**src/rtl/text_cell_scheduler.sv**
```systemverilog
// text_cell_scheduler: walks one text row of the character buffer, fetching
// cell words {char, fg, bg} into a 2-entry prefetch buffer that feeds the
// 8x8 glyph blender one pixel per enabled clock.
// Optional build macro CURSOR_BLINK_EN adds a blinking cursor (fg/bg swap).
//
// state | meaning
// IDLE  | no line in progress, or line fully fetched and drained
// FETCH | issue one RAM read at row_base+fetch_col (stalls while a read is outstanding)
// WAIT  | read in flight, waiting for its data to land in the buffer
// HOLD  | buffer full or whole row fetched; waiting for a free slot / drain
module text_cell_scheduler #(
  parameter int COLS      = 80,
  parameter int ROWS      = 60,
  parameter int ADDR_W    = 13,
  parameter int BASE_ADDR = 0
) (
  input  logic              i_clk,
  input  logic              i_rst,
  input  logic              i_line_start,
  input  logic [9:0]        i_line_y,
  input  logic              i_pixel_en,
  output logic [ADDR_W-1:0] o_ram_addr,
  output logic              o_ram_rd,
  input  logic [31:0]       i_ram_data,
  input  logic              i_ram_valid,
  output logic [7:0]        o_char,
  output logic [2:0]        o_row,
  output logic [2:0]        o_column,
  output logic [11:0]       o_fg_color,
  output logic [11:0]       o_bg_color,
  output logic              o_pixel_valid,
  output logic              o_underrun,
  input  logic              i_clear_underrun
`ifdef CURSOR_BLINK_EN
  ,
  input  logic [6:0]        i_cursor_col,
  input  logic [5:0]        i_cursor_row,
  input  logic              i_frame_start
`endif
);

  localparam int            CW     = $clog2(COLS + 1);
  localparam logic [CW-1:0] COLS_L = CW'(COLS);
  localparam logic [6:0]    ROWS_L = 7'(ROWS);

  typedef enum logic [1:0] {S_IDLE, S_FETCH, S_WAIT, S_HOLD} state_t;

  state_t            state_q, state_d;
  logic [CW-1:0]     fetch_col_q, fetch_col_d;
  logic [CW-1:0]     disp_col_q, disp_col_d;
  logic [2:0]        column_q, column_d;
  logic [2:0]        row_q, row_d;
  logic [ADDR_W-1:0] row_base_q, row_base_d;
  logic              line_active_q, line_active_d;
  logic [31:0]       buf_q [2];
  logic [31:0]       buf_d [2];
  logic              head_q, head_d;
  logic [1:0]        count_q, count_d;
  logic [31:0]       rdata_q, rdata_d;
  logic              rvalid_q, rvalid_d;
  logic              out_q, out_d;      // a read is outstanding at the RAM
  logic              drop_q, drop_d;    // the outstanding read belongs to a dead line
  logic              underrun_q, underrun_d;
`ifdef CURSOR_BLINK_EN
  logic [6:0]        text_row_q, text_row_d;
  logic [4:0]        frame_q, frame_d;
`endif

  logic [6:0]        text_row_new;
  logic              pending_rd;
  logic              push, pop, advance;
  logic [31:0]       head_w;
  logic              cell_valid, swap;

  assign text_row_new = (i_line_y[9:3] >= ROWS_L) ? 7'd0 : i_line_y[9:3];
  assign o_ram_rd     = (state_q == S_FETCH) && !out_q;
  assign o_ram_addr   = row_base_q + ADDR_W'(fetch_col_q);
  // A read issued now, or one still waiting for its data, must be ignored
  // when it returns after a line restart or reset.
  assign pending_rd   = o_ram_rd || (out_q && !i_ram_valid);
  assign head_w       = buf_q[head_q];
  assign cell_valid   = line_active_q && (count_q != 2'd0);
  assign advance      = i_pixel_en && line_active_q;
  assign pop          = advance && (count_q != 2'd0) && (column_q == 3'd7);
  assign push         = rvalid_q;

`ifdef CURSOR_BLINK_EN
  assign swap = frame_q[4] && (32'(disp_col_q) == 32'(i_cursor_col)) &&
                (text_row_q == {1'b0, i_cursor_row});
`else
  assign swap = 1'b0;
`endif

  // Next-state: fetch FSM, prefetch buffer, pixel walk, drop tracking
  always_comb begin
    state_d       = state_q;
    fetch_col_d   = fetch_col_q;
    disp_col_d    = disp_col_q;
    column_d      = column_q;
    row_d         = row_q;
    row_base_d    = row_base_q;
    line_active_d = line_active_q;
    buf_d         = buf_q;
    head_d        = head_q;
    count_d       = count_q;
    rdata_d       = i_ram_data;
    rvalid_d      = i_ram_valid && !drop_q;
    out_d         = o_ram_rd ? 1'b1 : (i_ram_valid ? 1'b0 : out_q);
    drop_d        = i_ram_valid ? 1'b0 : drop_q;
    underrun_d    = (advance && (count_q == 2'd0)) ? 1'b1
                  : (i_clear_underrun ? 1'b0 : underrun_q);
`ifdef CURSOR_BLINK_EN
    text_row_d    = text_row_q;
    frame_d       = i_frame_start ? frame_q + 5'd1 : frame_q;
`endif

    if (push) buf_d[head_q ^ count_q[0]] = rdata_q;
    unique case ({push, pop})
      2'b10:   count_d = count_q + 2'd1;
      2'b01:   count_d = count_q - 2'd1;
      default: count_d = count_q;
    endcase
    if (pop) head_d = ~head_q;

    if (advance) column_d = column_q + 3'd1;
    if (pop) begin
      disp_col_d = disp_col_q + CW'(1);
      if (disp_col_q == COLS_L - CW'(1)) line_active_d = 1'b0;
    end

    unique case (state_q)
      S_IDLE: ;
      S_FETCH: begin
        if (o_ram_rd) begin
          fetch_col_d = fetch_col_q + CW'(1);
          state_d     = S_WAIT;
        end
      end
      S_WAIT: begin
        if (push) begin
          if ((count_d < 2'd2) && (fetch_col_q < COLS_L)) state_d = S_FETCH;
          else                                            state_d = S_HOLD;
        end
      end
      S_HOLD: begin
        if ((fetch_col_q < COLS_L) && (count_q < 2'd2))        state_d = S_FETCH;
        else if ((fetch_col_q == COLS_L) && (count_q == 2'd0)) state_d = S_IDLE;
      end
      default: state_d = S_IDLE;
    endcase

    if (i_line_start) begin
      state_d       = S_FETCH;
      fetch_col_d   = '0;
      disp_col_d    = '0;
      column_d      = '0;
      row_d         = i_line_y[2:0];
      row_base_d    = ADDR_W'(BASE_ADDR) + ADDR_W'(32'(text_row_new) * COLS);
      line_active_d = 1'b1;
      head_d        = 1'b0;
      count_d       = 2'd0;
      rvalid_d      = 1'b0;
      out_d         = pending_rd;
      drop_d        = pending_rd;
`ifdef CURSOR_BLINK_EN
      text_row_d    = text_row_new;
`endif
    end
  end

  // State registers; reset keeps track of a read still owed by the RAM
  always_ff @(posedge i_clk) begin
    if (i_rst) begin
      state_q       <= S_IDLE;
      fetch_col_q   <= '0;
      disp_col_q    <= '0;
      column_q      <= '0;
      row_q         <= '0;
      row_base_q    <= '0;
      line_active_q <= 1'b0;
      buf_q         <= '{default: '0};
      head_q        <= 1'b0;
      count_q       <= 2'd0;
      rdata_q       <= '0;
      rvalid_q      <= 1'b0;
      out_q         <= pending_rd;
      drop_q        <= pending_rd;
      underrun_q    <= 1'b0;
`ifdef CURSOR_BLINK_EN
      text_row_q    <= '0;
      frame_q       <= '0;
`endif
    end else begin
      state_q       <= state_d;
      fetch_col_q   <= fetch_col_d;
      disp_col_q    <= disp_col_d;
      column_q      <= column_d;
      row_q         <= row_d;
      row_base_q    <= row_base_d;
      line_active_q <= line_active_d;
      buf_q         <= buf_d;
      head_q        <= head_d;
      count_q       <= count_d;
      rdata_q       <= rdata_d;
      rvalid_q      <= rvalid_d;
      out_q         <= out_d;
      drop_q        <= drop_d;
      underrun_q    <= underrun_d;
`ifdef CURSOR_BLINK_EN
      text_row_q    <= text_row_d;
      frame_q       <= frame_d;
`endif
    end
  end

  // Cell outputs: blank when no cell is held, optional cursor color swap
  always_comb begin
    o_char     = '0;
    o_fg_color = '0;
    o_bg_color = '0;
    if (cell_valid) begin
      o_char = head_w[31:24];
      if (swap) begin
        o_fg_color = head_w[11:0];
        o_bg_color = head_w[23:12];
      end else begin
        o_fg_color = head_w[23:12];
        o_bg_color = head_w[11:0];
      end
    end
  end

  assign o_row         = row_q;
  assign o_column      = column_q;
  assign o_pixel_valid = cell_valid;
  assign o_underrun    = underrun_q;

endmodule
```
**config.mk**
```make
export PLATFORM = ihp-sg13g2
export DESIGN_NAME = text_cell_scheduler
export DESIGN_NICKNAME = d
export VERILOG_FILES = /design/src/rtl/text_cell_scheduler.sv
export SDC_FILE = /design/constraint.sdc
export NUM_CORES = 1
export LEC_CHECK = 0
export BUFFER_PORTS_ARGS = -buffer_cell sg13g2_buf_2
export CAP_MARGIN = 20
export CORE_MARGIN = 20
export CORE_UTILIZATION = 57
export DETAILED_ROUTE_END_ITERATION = 10
export HOLD_SLACK_MARGIN = 0.12
export PLACE_DENSITY = 0.9
export SLEW_MARGIN = 0
export SYNTH_ARGS = -nofsm -noshare
export SYNTH_HDL_FRONTEND = slang
export SYNTH_SLANG_ARGS = --single-unit
```
**constraint.sdc**
```tcl
create_clock -name i_clk -period 1.31 [get_ports i_clk]
set_input_delay 0.0655 -clock i_clk [delete_from_list [all_inputs] [get_ports i_clk]]
set_output_delay 0.0655 -clock i_clk [all_outputs]
set_load 0.005 [all_outputs]
```
Word-level counts from Yosys, hierarchy flattened --
Index checks and enable logic that the tools add are counted.
Word-level totals: input port bits 48, memories 0, latch bits 0, bits in registers 135, bits in read-only memories 0, RAM bits 0, output and inout bits 54, word-level logic and storage cells 108
Cells by class: eq/ne operators 14, bitwise operators 4, mux-type cells 29, multiply operators 1, $lt $le $gt $ge 7, divide/modulo/power cells 0, $add $sub $neg 6, shift operators 0, reduce and logical (&&, ||, !) cells 30
Operators by type and width (count):
- two-way mux 32 bit | 4
- bitwise mux 64 bit | 1
- demux 32 bit (select 1 bit) | 1
- two-way mux 12 bit | 2
- adder 7 x 1 -> 7 bit, second input constant | 2
- equality test 7 bit, second input constant | 2
- adder 13 x 7 -> 13 bit | 1
- logical AND 1 bit | 12
- two-way mux 1 bit | 12
- two-way mux 2 bit | 5
- multiplier 7 x 3 -> 9 bit, second input constant | 1
- inequality test 3 bit, second input constant | 3
- two-way mux 8 bit | 1
- AND reduction 4 bit | 2
- nonzero test 2 bit | 4
- nonzero test 4 bit | 2
- greater-or-equal comparator 7 x 6 -> 1 bit, second input constant | 1
- < comparator 7 bit, second input constant | 1
- two-way mux 7 bit | 1
- equality test 2 bit, second input constant | 3
- case mux 2 bit (3 select lines) | 1
- nonzero test 3 bit | 2
- equality test 2 x 1 -> 1 bit, second input constant | 2
- greater-or-equal comparator 2 bit, second input constant | 2
- other kinds (17) | 23

Longest topological paths before layout --
Gate-level depths: netlist (run 1).
depth after elaboration 11, depth in mapped cells 7, mapped depth without buffers 6

Least setup slack after synthesis (run 1) --
OpenSTA, ideal clock, no wires.
path kind register to register, from register line_active_q, to register disp_col_q[6], setup time 120 ps, buffers on the path 1, data arrival time 963 ps, cell stages (with the launch flop) 7, required time 1190 ps, setup slack 227 ps, path through dfrbpq_1 -> nand4_1 -> buf_4 -> nor4_2 -> nand4_1 -> xor2_1 -> nor2_2
Between the ends: longest elaborated chain between the ends 3
Ends and longest elaborated chain:
- start, declared | RTL line 54 | logic line_active_q, line_active_d;
- start signal, assigned | RTL line 200 | line_active_q <= line_active_d;
- logical AND 1 bit | RTL line 83 | assign advance = i_pixel_en && line_active_q;
- logical AND 1 bit (2 in series) | RTL line 84 | assign pop = advance && (count_q != 2'd0) && (column_q == 3'd7);
- end signal, assigned | RTL line 196 | disp_col_q <= disp_col_d;
- end, declared | RTL line 50 | logic [CW-1:0] disp_col_q, disp_col_d;
No other way between the ends. A chain may end at the register's enable or synchronous reset.

Worst setup path after layout (run 1) --
from register fetch_col_q[5], to output o_ram_addr[9]
Between the ends: longest elaborated chain between the ends 1
Ends and longest elaborated chain:
- start, declared | RTL line 49 | logic [CW-1:0] fetch_col_q, fetch_col_d;
- start signal, assigned | RTL line 195 | fetch_col_q <= fetch_col_d;
- adder 13 x 7 -> 13 bit | RTL line 77 | assign o_ram_addr = row_base_q + ADDR_W'(fetch_col_q);
- end, declared | RTL line 22 | output logic [ADDR_W-1:0] o_ram_addr,
No other way between the ends.

==> results.md, run 1 <==
* Area delta synth->final at 39.5%
* Metal2 Wirelength at 16.6 mm
* GR Overflow Total at 0
* TritonCTS Buffers at 49
* Fin area at 16700 µm²
* Mapped Cells at 751
* Via density at 5.92
* Uppermost layer routed: Metal4
* I/O pin cnt at 102
* CTS tree: built
* WL/cell at 26.5 µm
* Clock buffer depth at 3
* Rows at 37
* Data required, critical path at 1.24 ns
* Yosys reg bits at 135
* Final Wtd Congestion at 0.506
* Crit share post-route at 112%
* Clock root cell: buf_8
* Failing checks: fanout limit, setup timing
* Tap Cells at 0
* Outcome: complete, but fails checks
* Sequential cell area fraction in the yosys report at 55.1%
* Most common cell after layout, fill and taps aside: nand2_1
* Metal3 Wirelength at 10.8 mm
* Layout Cells excl Fill at 1132
* CP Data Arrival Time at 1.40 ns
* Yosys warns at 1
* Dpl ws at 0.0973 ns
* First-pass GRT wire length at 42.7 mm
* Min setup slack post-route at -0.151 ns
* Fin. Hold Viols at 0
* IO buf count at 101
* Final nets at 1175
* Largest net degree at the start of global routing at 17
* # Max-Cap Violations at 0
* DRC at 0
* Starting DRT DRC Count at 505
* HP Class: input pin to flip-flop
* Final Skew at 0.0106 ns
* Most frequent cells in the layout: nand2_1 (185), tiehi (135), dfrbpq_1 (125)
* Initial Util at 59.4%
* Worst setup EP type: primary output
* 1st-pass router iterations at 4
* CP Max Fanout at 4
* Slew HR at 86.3%
* Vias in the first global route at 6212
* Cells after DPL at 999
* Vias at 6706
* Crit path time final at 1.46 ns
* RSZ-0062 raised after global routing: true
* Post-DP HPWL at 17.1 mm
* Total power at 11.5 mW
* Worst R2R Setup Slack at -0.05 ns
* Leakage power at 363 nW
* Die Y at 185 µm
* P per Cell Area at 685 nW/µm²
* # diodes at 0
* Max frequency at 684 MHz
* Clock transition at the registers of the reported paths at 0.02 ns
* GR Util All Layers at 10.9%
* Setup Crit Path Kind: flip-flop to primary output
* Max-fanout violation count at 1
* Die area at 34300 µm²
* Syn_area_per_cell at 16.0 µm²
* Slew Viols, Final at 0
* Slew @ Worst Pin at 0.344 ns
* # setup viols final at 13
* Fraction of final layout cells sized beyond drive strength 1 at 17.5%
* Clk Latency, worst-skew pair at 0.36 ns
* Metal4 routed WL at 2.65 mm
* # H-tree levels at 5
* CP startpoint kind: flip-flop
* Peak VDD IR at 9.68 mV
* Routed WL at 30.0 mm
* Synthesized area at 12000 µm²
* Ys flop type: dfrbpq_1
* Die width at 185 µm
* Netlist cell types at 30
* Post-DP Area at 13900 µm²
* Initial antenna violation count at 0
* # clock sinks at 135
* Core area at 20200 µm²
* Antenna Nets Post-Route at 0
[synthesized netlist by cell type, types with 2 or more instances]
cell / count / area share, %
xnor2_1: 17 / 2.1
buf_1: 45 / 2.7
buf_2: 14 / 1.1
nor4_1: 4 / 0.36
or3_1: 2 / 0.21
and2_1: 4 / 0.30
buf_4: 4 / 0.48
nand2_1: 186 / 11
nor2_1: 39 / 2.4
nor3_1: 9 / 0.68
nand4_1: 6 / 0.54
mux2_1: 4 / 0.60
nand2b_1: 39 / 2.9
a21o_1: 5 / 0.53
xor2_1: 19 / 2.3
nand3_1: 13 / 0.98
nor2b_1: 39 / 2.9
and3_1: 3 / 0.32
inv_1: 18 / 0.82
o21ai_1: 19 / 1.4
dfrbpq_1: 135 / 55
a21oi_1: 111 / 8.4
a221oi_1: 2 / 0.24
or2_1: 2 / 0.15
a22oi_1: 7 / 0.63
[logic make-up (layout without fill, tap and decap cells)]
logic type | Yosys count | after routing | share of synthesized area (%)
AO/OA/AOI/OAI | 144 | 144 | 11.2
XOR/XNOR | 36 | 36 | 4.35
buffers and inverters | 81 | 328 | 5.08
flip-flops | 135 | 135 | 55.1
multiplexers | 4 | 4 | 0.605
other | 1 | 135 | 0.0605
AND/OR/NAND/NOR | 350 | 350 | 23.6
[flip-flops by register name (all words and copies together), names as in the netlist]
name / cells
out_q: 1
o_underrun: 1
state_q: 2
line_active_q: 1
rdata_q: 32
o_row: 3
o_column: 3
fetch_col_q: 7
head_q: 1
drop_q: 1
disp_col_q: 7
row_base_q: 9
count_q: 2
buf_q: 64
push: 1
[worst paths after layout]
kind                   from             end  cells past startpoint
max          fetch_col_q[5]   o_ram_addr[9]                      7
max reg2reg     o_column[1]   disp_col_q[6]                      6
min reg2reg          drop_q            push                      1
min            i_line_start  row_base_q[10]                      5
[stage by stage]
stage          hold slack (ns)  util, %  setup TNS [ns]
5_1_grt                  0.147     82.9           -2.36
2_1_floorplan            0.156        -               0
3_3_place_gp             0.219     69.0               0
6_report                 0.155     82.9          -0.836
3_5_place_dp             0.219     69.0               0
4_1_cts                  0.138     81.8        -0.00777
[timing repair]
| action | 4_1_cts | 5_1_grt |
|---|---|---|
| gates resized for setup | 26 | 27 |
| hold buffers | 53 | 0 |
| pin swaps | 2 | 4 |
| setup buffers | 15 | 10 |
| hold endpoints to repair | 57 | 0 |
| endpoints found under the setup margin | 32 | 36 |
[per-layer routing]
layer	track usage (%)	up-vias
Metal1	-	3169
Metal2	30.7	3143
Metal3	13.9	394
Metal4	1.09	0
Metal5	0	-
[critical path, cell delays in order, from the launching register on]
cell,delay [ns]
dfrbpq_2,0.20
a22oi_1,0.18
nor3_2,0.08
o21ai_1,0.19
buf_1,0.13
nor2_2,0.04
xnor2_1,0.11
buf_2,0.11
[power breakdown]
| group | total (mW) | switching, mW | internal [mW] |
|---|---|---|---|
| Combinational | 0.531 | 0.280 | 0.250 |
| Sequential | 5.76 | 0.0479 | 5.71 |
| Clock | 5.19 | 1.56 | 3.63 |
| Total | 11.5 | 1.89 | 9.59 |
[cell type report]
cell class / count / area, µm²
clock buffer: 49 / 1500
multi-input combinational: 534 / 4840
sequential: 135 / 6630
timing repair buffer: 254 / 2650
clock inverter: 7 / 38.1
fill: 679 / 3460
tie: 135 / 980
inverter: 18 / 98.0
Power figures use the tool's default switching activity.
==> inputs of run 2 (changes only) <==
CELL_PAD_IN_SITES_DETAIL_PLACEMENT = 0   (was unset)
CELL_PAD_IN_SITES_GLOBAL_PLACEMENT = 1   (was unset)
CORE_UTILIZATION = 46   (was 57)
CTS_BUF_LIST = sg13g2_buf_8   (was unset)
PLACE_DENSITY = 0.91   (was 0.9)
==> run 2 against run 1 <==
The run ends with fanout limit unresolved. Clock skew shrank 0.0015 ns. Critical path type unchanged. Critical path depth did not move. Register-to-register slack gained 0.18 ns. Critical endpoint is now o_fg_color[1]. Final cell count down 0.80%.
==> results.md, run 2 (same netlist as run 1, synthesis figures left out) <==
* Crit. path cell count at 7 (unchanged)
* Most frequent cells in the layout: nand2_1 (186), tiehi (135), dfrbpq_1 (128) (was nand2_1 (185), tiehi (135), dfrbpq_1 (125))
* Top flop regs: buf_q: 64 flops, rdata_q: 32 flops, row_base_q: 9 flops (unchanged)
* # clock sinks at 135 (unchanged)
* Dpl ws at 0.111 ns (was 0.0973 ns)
* Reg2Reg Depth at 6 (unchanged)
* Fin Hold WS at 0.174 ns (was 0.155 ns)
* Metal3 Wirelength at 9.98 mm (was 10.8 mm)
* Rows at 42 (was 37)
* Multi-input gate area at 4810 µm² (was 4840 µm²)
* # setup viols final at 0 (was 13)
* Max-fanout violation count at 1 (unchanged)
* Worst R2R Setup Slack at 0.13 ns (was -0.05 ns)
* Register area at 6630 µm² (about the same)
* Post-DP HPWL at 17.2 mm (was 17.1 mm)
* Max frequency at 808 MHz (was 684 MHz)
* Tap Cells at 0 (unchanged)
* RSZ-0062 raised after global routing: true (unchanged)
* Failing checks: fanout limit (was fanout limit, setup timing)
* Die width at 202 µm (was 185 µm)
* Crit path max-delay cell type: dfrbpq_2 (unchanged)
* Buf/Inv on CP at 5 (was 2)
* CP Data Arrival Time at 1.17 ns (was 1.40 ns)
* Setup Crit Path Kind: flip-flop to primary output (unchanged)
* Fin area at 16200 µm² (was 16700 µm²)
* Max reg flops at 64 (unchanged)
* Final Skew at 0.00906 ns (was 0.0106 ns)
* Vias at 5692 (was 6706)
* Vias in the first global route at 6008 (was 6212)
* Die area at 40600 µm² (was 34300 µm²)
* Routed WL at 23.5 mm (was 30.0 mm)
* Initial antenna violation count at 0 (unchanged)
* TritonCTS Buffers at 49 (unchanged)
* Crit share post-route at 94.4% (was 112%)
* Final Wtd Congestion at 0.500 (was 0.506)
* Slew @ Worst Pin at 0.250 ns (was 0.344 ns)
* CP delay by family, top: buffers and inverters (was compound AO/OA/AOI/OAI gates)
* IO buf count at 101 (unchanged)
* Crit path cell chain: buf_8, buf_2, buf_4, buf_4, nand2_1, a21oi_1, buf_2 (was a22oi_1, nor3_2, o21ai_1, buf_1, nor2_2, xnor2_1, buf_2)
* Slew HR at 90.0% (was 86.3%)
* Clock buffer depth at 3 (unchanged)
* GR Overflow Total at 0 (unchanged)
* Die Y at 202 µm (was 185 µm)
* Min setup slack post-route at 0.0730 ns (was -0.151 ns)
* Total power at 10.3 mW (was 11.5 mW)
* Peak VDD IR at 14.6 mV (was 9.68 mV)
* Worst Setup EP: o_fg_color[1] (was o_ram_addr[9])
* Leakage power at 678 nW (was 363 nW)
* Starting DRT DRC Count at 257 (was 505)
* HP Class: input pin to flip-flop (unchanged)
* Fin. Hold Viols at 0 (unchanged)
* 1st-pass router iterations at 4 (unchanged)
* Crit path time final at 1.24 ns (was 1.46 ns)
* CTS tree: built (unchanged)
* Fraction of final layout cells sized beyond drive strength 1 at 16.8% (was 17.5%)
* CP Max Fanout at 8 (was 4)
* R2R Path Start: o_column[0] (was o_column[1])
* Area delta synth->final at 35.1% (was 39.5%)
* Worst Setup SP: head_q (was fetch_col_q[5])
* FF-to-FF End: disp_col_q[6] (unchanged)
* Clock root cell: buf_8 (unchanged)
* Reg with most FFs: buf_q (unchanged)
* Clk Latency, worst-skew pair at 0.31 ns (was 0.36 ns)
* Core area at 25600 µm² (was 20200 µm²)
* P per Cell Area at 637 nW/µm² (was 685 nW/µm²)
* GR Util All Layers at 7.97% (was 10.9%)
* Post-DP Area at 14000 µm² (was 13900 µm²)
* Crit path largest cell delay at 0.22 ns (was 0.20 ns)
* Fillers at 1345 (was 679)
* Via density at 5.07 (was 5.92)
* Data required, critical path at 1.24 ns (about the same)
* Worst setup EP type: primary output (unchanged)
* # H-tree levels at 5 (unchanged)
* # diodes at 0 (unchanged)
* Slew Viols, Final at 0 (unchanged)
* WL/cell at 21.0 µm (was 26.5 µm)
* First-pass GRT wire length at 37.6 mm (was 42.7 mm)
* Initial Util at 46.9% (was 59.4%)
* Final nets at 1166 (was 1175)
* Outcome: complete, but fails checks (unchanged)
* Antenna Nets Post-Route at 0 (unchanged)
* I/O pin cnt at 102 (unchanged)
* Clock transition at the registers of the reported paths at 0.02 ns (about the same)
* Largest net degree at the start of global routing at 17 (unchanged)
* # Max-Cap Violations at 0 (unchanged)
* Most common cell after layout, fill and taps aside: nand2_1 (unchanged)
* Metal4 routed WL at 417 µm (was 2.65 mm)
* Final core occ at 63.3% (was 82.9%)
* DRC at 0 (unchanged)
* Metal2 Wirelength at 13.1 mm (was 16.6 mm)
* CP startpoint kind: flip-flop (unchanged)
## run 2: cell count changes in the layout (fill, tap and decap cells not counted), moves of 3 or more
cell	delta
a21oi_1	+4
a21oi_2	-4
buf_1	-6
buf_16	-16
buf_2	+5
buf_8	+13
dfrbpq_1	+3
dfrbpq_2	-3
dlygate4sd3_1	-3
## run 2: metal layers
layer | up-vias | GRT usage, % | share of wire [%]
Metal1 | 3156 | - | -
Metal5 | - | 0 | 0
Metal3 | 63 | 12.5 | 42
Metal2 | 2473 | 20.2 | 56
Metal4 | 0 | 0 | 1.8
## run 2: worst reg2reg max path: stages (launching register included)
cell and delay (ns):
dfrbpq_1 0.21, nand4_1 0.10, buf_1 0.14, nor4_2 0.25
nand4_1 0.18, xor2_1 0.13, nor2_2 0.05
## run 2: power breakdown
| part | internal [mW] | switching, mW |
|---|---|---|
| Clock | 2.75 | 1.34 |
| Combinational | 0.242 | 0.246 |
| Sequential | 5.71 | 0.0450 |
## run 2: worst min-delay path by stage
stage	startpoint	end	slack [ns]	depth (start not counted)
2_1_floorplan	i_ram_data[0]	rdata_q[0]	0.16	1
3_3_place_gp	i_ram_data[26]	rdata_q[26]	0.22	2
3_5_place_dp	i_ram_data[10]	rdata_q[10]	0.22	2
4_1_cts	i_line_y[7]	row_base_q[8]	0.15	5
5_1_grt	i_line_y[7]	row_base_q[11]	0.17	5
6_report	i_line_y[7]	row_base_q[8]	0.17	5
## run 2: timing repair
item / CTS / global route
endpoints found under the setup margin: 36 / 24
hold buffers: 50 / 0
pin swaps: 4 / 5
resized for setup: 14 / 15
setup buffers: 8 / 9
hold endpoints to repair: 49 / 0
## run 2: stage by stage
step,TNS [ns],std cells
global route,-0.0350,1123
global placement,0,1000
finish,0,1123
CTS,0,1114
detailed placement,0,1000
floorplan,0,885
## run 2: area by class of cell
class	instances	share of cell area (%)
Sequential cell	135	40.9
Multi-Input combinational cell	534	29.7
Timing Repair Buffer	245	15.5
Clock buffer	49	7.13
Tie cell	135	6.04
Inverter	18	0.604
Clock inverter	7	0.235
==> inputs of run 3 (changes only) <==
--- a/config.mk
+++ b/config.mk
@@ -13,4 +13,5 @@
 export CORE_UTILIZATION = 46
 export CTS_BUF_LIST = sg13g2_buf_8
+export CTS_CLUSTER_DIAMETER = 60
 export DETAILED_ROUTE_END_ITERATION = 10
 export HOLD_SLACK_MARGIN = 0.12
==> constraint.sdc (replaced) <==
create_clock -name i_clk -period 1.31 [get_ports i_clk]
set_input_delay 0.0655 -clock i_clk [delete_from_list [all_inputs] [get_ports i_clk]]
set_output_delay 0.0655 -clock i_clk [all_outputs]
set_load 0.1 [all_outputs]
==> run 3 against run 2 <==
Non-clock buffer count rose by 3. Clock power is essentially flat. Sequential share of layout area shrank 2.6 points. The run ends with fanout limit, setup timing unresolved. Combinational power grew 23%. Worst setup slack got worse by 0.14 ns. Largest power group unchanged. Final area is 7.0% higher. Die area did not move. Worst hold slack improved by 0.11 ns. Sequential power is essentially flat. Critical endpoint is now o_ram_addr[12]. Critical path type unchanged. Core utilization up 4.4 points. Via count grew 1.5%. Critical path depth unchanged.
==> results.md, run 3 (same netlist as run 1, synthesis figures left out) <==
* Initial antenna violation count at 0 (unchanged)
* GR Overflow Total at 0 (unchanged)
* Via density at 5.12 (was 5.07)
* Die Y at 202 µm (unchanged)
* Peak VDD IR at 9.99 mV (was 14.6 mV)
* Crit path time final at 1.38 ns (was 1.24 ns)
* Top flop regs: buf_q: 64 flops, rdata_q: 32 flops, row_base_q: 9 flops (unchanged)
* Most frequent CP cell: nor3_2
* Switching Power at 1.74 mW (was 1.63 mW)
* First-pass GRT wire length at 38.0 mm (was 37.6 mm)
* DRC at 0 (unchanged)
* Most common cell after layout, fill and taps aside: nand2_1 (unchanged)
* Fin. Hold Viols at 0 (unchanged)
* # clock sinks at 135 (unchanged)
* WL/cell at 21.6 µm (was 21.0 µm)
* # setup viols final at 4 (was 0)
* Vias at 5777 (was 5692)
* Reg with most FFs: buf_q (unchanged)
* CTS tree: built (unchanged)
* # diodes at 0 (unchanged)
* R2R Path Start: line_active_q (was o_column[0])
* Clk Latency, worst-skew pair at 0.30 ns (was 0.31 ns)
* Rows at 42 (unchanged)
* # Max-Cap Violations at 0 (unchanged)
* Worst R2R Setup Slack at 0.09 ns (was 0.13 ns)
* Sw frac at 16.6% (was 15.8%)
* Data required, critical path at 1.24 ns (about the same)
* Int Power at 8.72 mW (was 8.70 mW)
* Fraction of final layout cells sized beyond drive strength 1 at 19.9% (was 16.8%)
* Reg2Reg Depth at 5 (was 6)
* Max frequency at 725 MHz (was 808 MHz)
* TritonCTS Buffers at 49 (unchanged)
* Sequential Power Share at 55.0% (was 55.7%)
* Antenna Nets Post-Route at 0 (unchanged)
* # H-tree levels at 5 (unchanged)
* Vias in the first global route at 5938 (was 6008)
* Final nets at 1169 (was 1166)
* RSZ-0062 raised after global routing: true (unchanged)
* P per Cell Area at 603 nW/µm² (was 637 nW/µm²)
* Worst Setup EP: o_ram_addr[12] (was o_fg_color[1])
* Core area at 25600 µm² (unchanged)
* Area delta synth->final at 44.6% (was 35.1%)
* Die width at 202 µm (unchanged)
* Register area at 6640 µm² (was 6630 µm²)
* Crit path cell chain: a22oi_1, nor3_2, o21ai_1, buf_1, nor3_2, xor2_1, buf_8 (was buf_8, buf_2, buf_4, buf_4, nand2_1, a21oi_1, buf_2)
* Failing checks: fanout limit, setup timing (was fanout limit)
* Starting DRT DRC Count at 227 (was 257)
* GR Util All Layers at 8.13% (was 7.97%)
* Fin Hold WS at 0.286 ns (was 0.174 ns)
* Die area at 40600 µm² (unchanged)
* Most frequent cells in the layout: nand2_1 (186), tiehi (135), dfrbpq_1 (123) (was nand2_1 (186), tiehi (135), dfrbpq_1 (128))
* Worst Setup SP: fetch_col_q[4] (was head_q)
* Crit. path cell count at 7 (unchanged)
* 1st-pass router iterations at 4 (unchanged)
* Slew HR at 89.2% (was 90.0%)
* Max-fanout violation count at 1 (unchanged)
* Routed WL at 24.4 mm (was 23.5 mm)
* Leakage power at 644 nW (was 678 nW)
* Slew @ Worst Pin at 0.271 ns (was 0.250 ns)
* Buf/Inv on CP at 2 (was 5)
* HP Class: flip-flop to flip-flop (was input pin to flip-flop)
* IO buf count at 101 (unchanged)
* Crit path largest cell delay at 0.18 ns (was 0.22 ns)
* Fillers at 1247 (was 1345)
* Slew Viols, Final at 0 (unchanged)
* Final Wtd Congestion at 0.505 (was 0.500)
* CP delay by family, top: compound AO/OA/AOI/OAI gates (was buffers and inverters)
* Initial Util at 46.9% (unchanged)
* Post-DP HPWL at 17.4 mm (was 17.2 mm)
* Min setup slack post-route at -0.0696 ns (was 0.0730 ns)
* Multi-input gate area at 4980 µm² (was 4810 µm²)
* Clk network pwr share at 39.3% (was 39.6%)
* Logic gate share of total power at 5.7% (was 4.7%)
* CP Data Arrival Time at 1.31 ns (was 1.17 ns)
* Outcome: complete, but fails checks (unchanged)
* CP startpoint kind: flip-flop (unchanged)
* Crit share post-route at 105% (was 94.4%)
* CP Max Fanout at 4 (was 8)
* Max reg flops at 64 (unchanged)
* Tap Cells at 0 (unchanged)
* Clock transition at the registers of the reported paths at 0.02 ns (about the same)
* Setup Crit Path Kind: flip-flop to primary output (unchanged)
* Final Skew at 0.00773 ns (was 0.00906 ns)
* Crit path max-delay cell type: dfrbpq_1 (was dfrbpq_2)
* Clock buffer depth at 3 (unchanged)
* FF-to-FF End: disp_col_q[6] (unchanged)
* Total power at 10.5 mW (was 10.3 mW)
* I/O pin cnt at 102 (unchanged)
* Largest net degree at the start of global routing at 17 (unchanged)
* Worst setup EP type: primary output (unchanged)
* Clock root cell: buf_8 (unchanged)
-- run 3: cell types whose count changed in the layout (fill, tap and decap cells not counted), sizes merged --
cell / previous run / this run
dlygate4sd3: 50 / 53
inv: 25 / 27
-- run 3: what timing repair did --
action,in CTS,in global routing
setup buffers,5,9
hold buffers,53,0
setup endpoints to repair,36,43
pin swaps,6,11
resized for setup,42,17
hold endpoints to repair,52,0
-- run 3: how the worst min path moves through the flow --
stage	slack, ns	cells past startpoint	startpoint	endpoint
2_1_floorplan	0.16	1	i_ram_data[0]	rdata_q[0]
3_3_place_gp	0.22	2	i_ram_data[25]	rdata_q[25]
3_5_place_dp	0.22	2	i_ram_data[22]	rdata_q[22]
4_1_cts	0.27	3	i_ram_data[5]	rdata_q[5]
5_1_grt	0.26	3	i_ram_data[1]	rdata_q[1]
6_report	0.29	2	rdata_q[14]	buf_q[46]
-- run 3: through the flow --
step	worst slack [ns]	std cells	util, %	setup TNS, ns	instance area (µm²)
2_1_floorplan	-0.124	885	-	-0.599	13200
6_report	-0.0696	1128	67.8	-0.191	17400
3_3_place_gp	0.152	1004	58.1	0	14900
4_1_cts	-0.0355	1119	67.1	-0.145	17200
5_1_grt	-0.182	1128	67.8	-0.741	17400
3_5_place_dp	0.123	1004	58.1	0	14900
-- run 3: layer usage --
layer   global-route usage (%)  vias up  wire, µm
Metal1                       -     3159         -
Metal2                    21.7     2550     14300
Metal3                    11.9       68      9680
Metal4                       0        0       421
Metal5                       0        -         0
-- run 3: area by class of cell --
cell class,instances,share of cell area (%)
Clock inverter,9,0.282
Tie cell,135,5.65
Sequential cell,135,38.2
Multi-Input combinational cell,534,28.7
Timing Repair Buffer,248,19.9
Clock buffer,49,6.66
Inverter,18,0.565
-- run 3: power by group through the flow --
| stage | Sequential [mW] | Clock [mW] | Combinational (mW) |
|---|---|---|---|
| floorplan | 5.80 | 0 | 0.321 |
| global placement | 5.79 | 0 | 0.471 |
| detailed placement | 5.79 | 0 | 0.475 |
| CTS | 5.75 | 4.15 | 0.588 |
| global route | 5.76 | 4.37 | 0.655 |
| finish | 5.76 | 4.11 | 0.600 |
-- run 3: tightest hold or removal path: cells and delay by family (launching register included) --
kind	cells	cell delay, ns
and+or+nand+nor	1	0.03
AOI/OAI and AO/OA	1	0.05
DFF	1	0.17
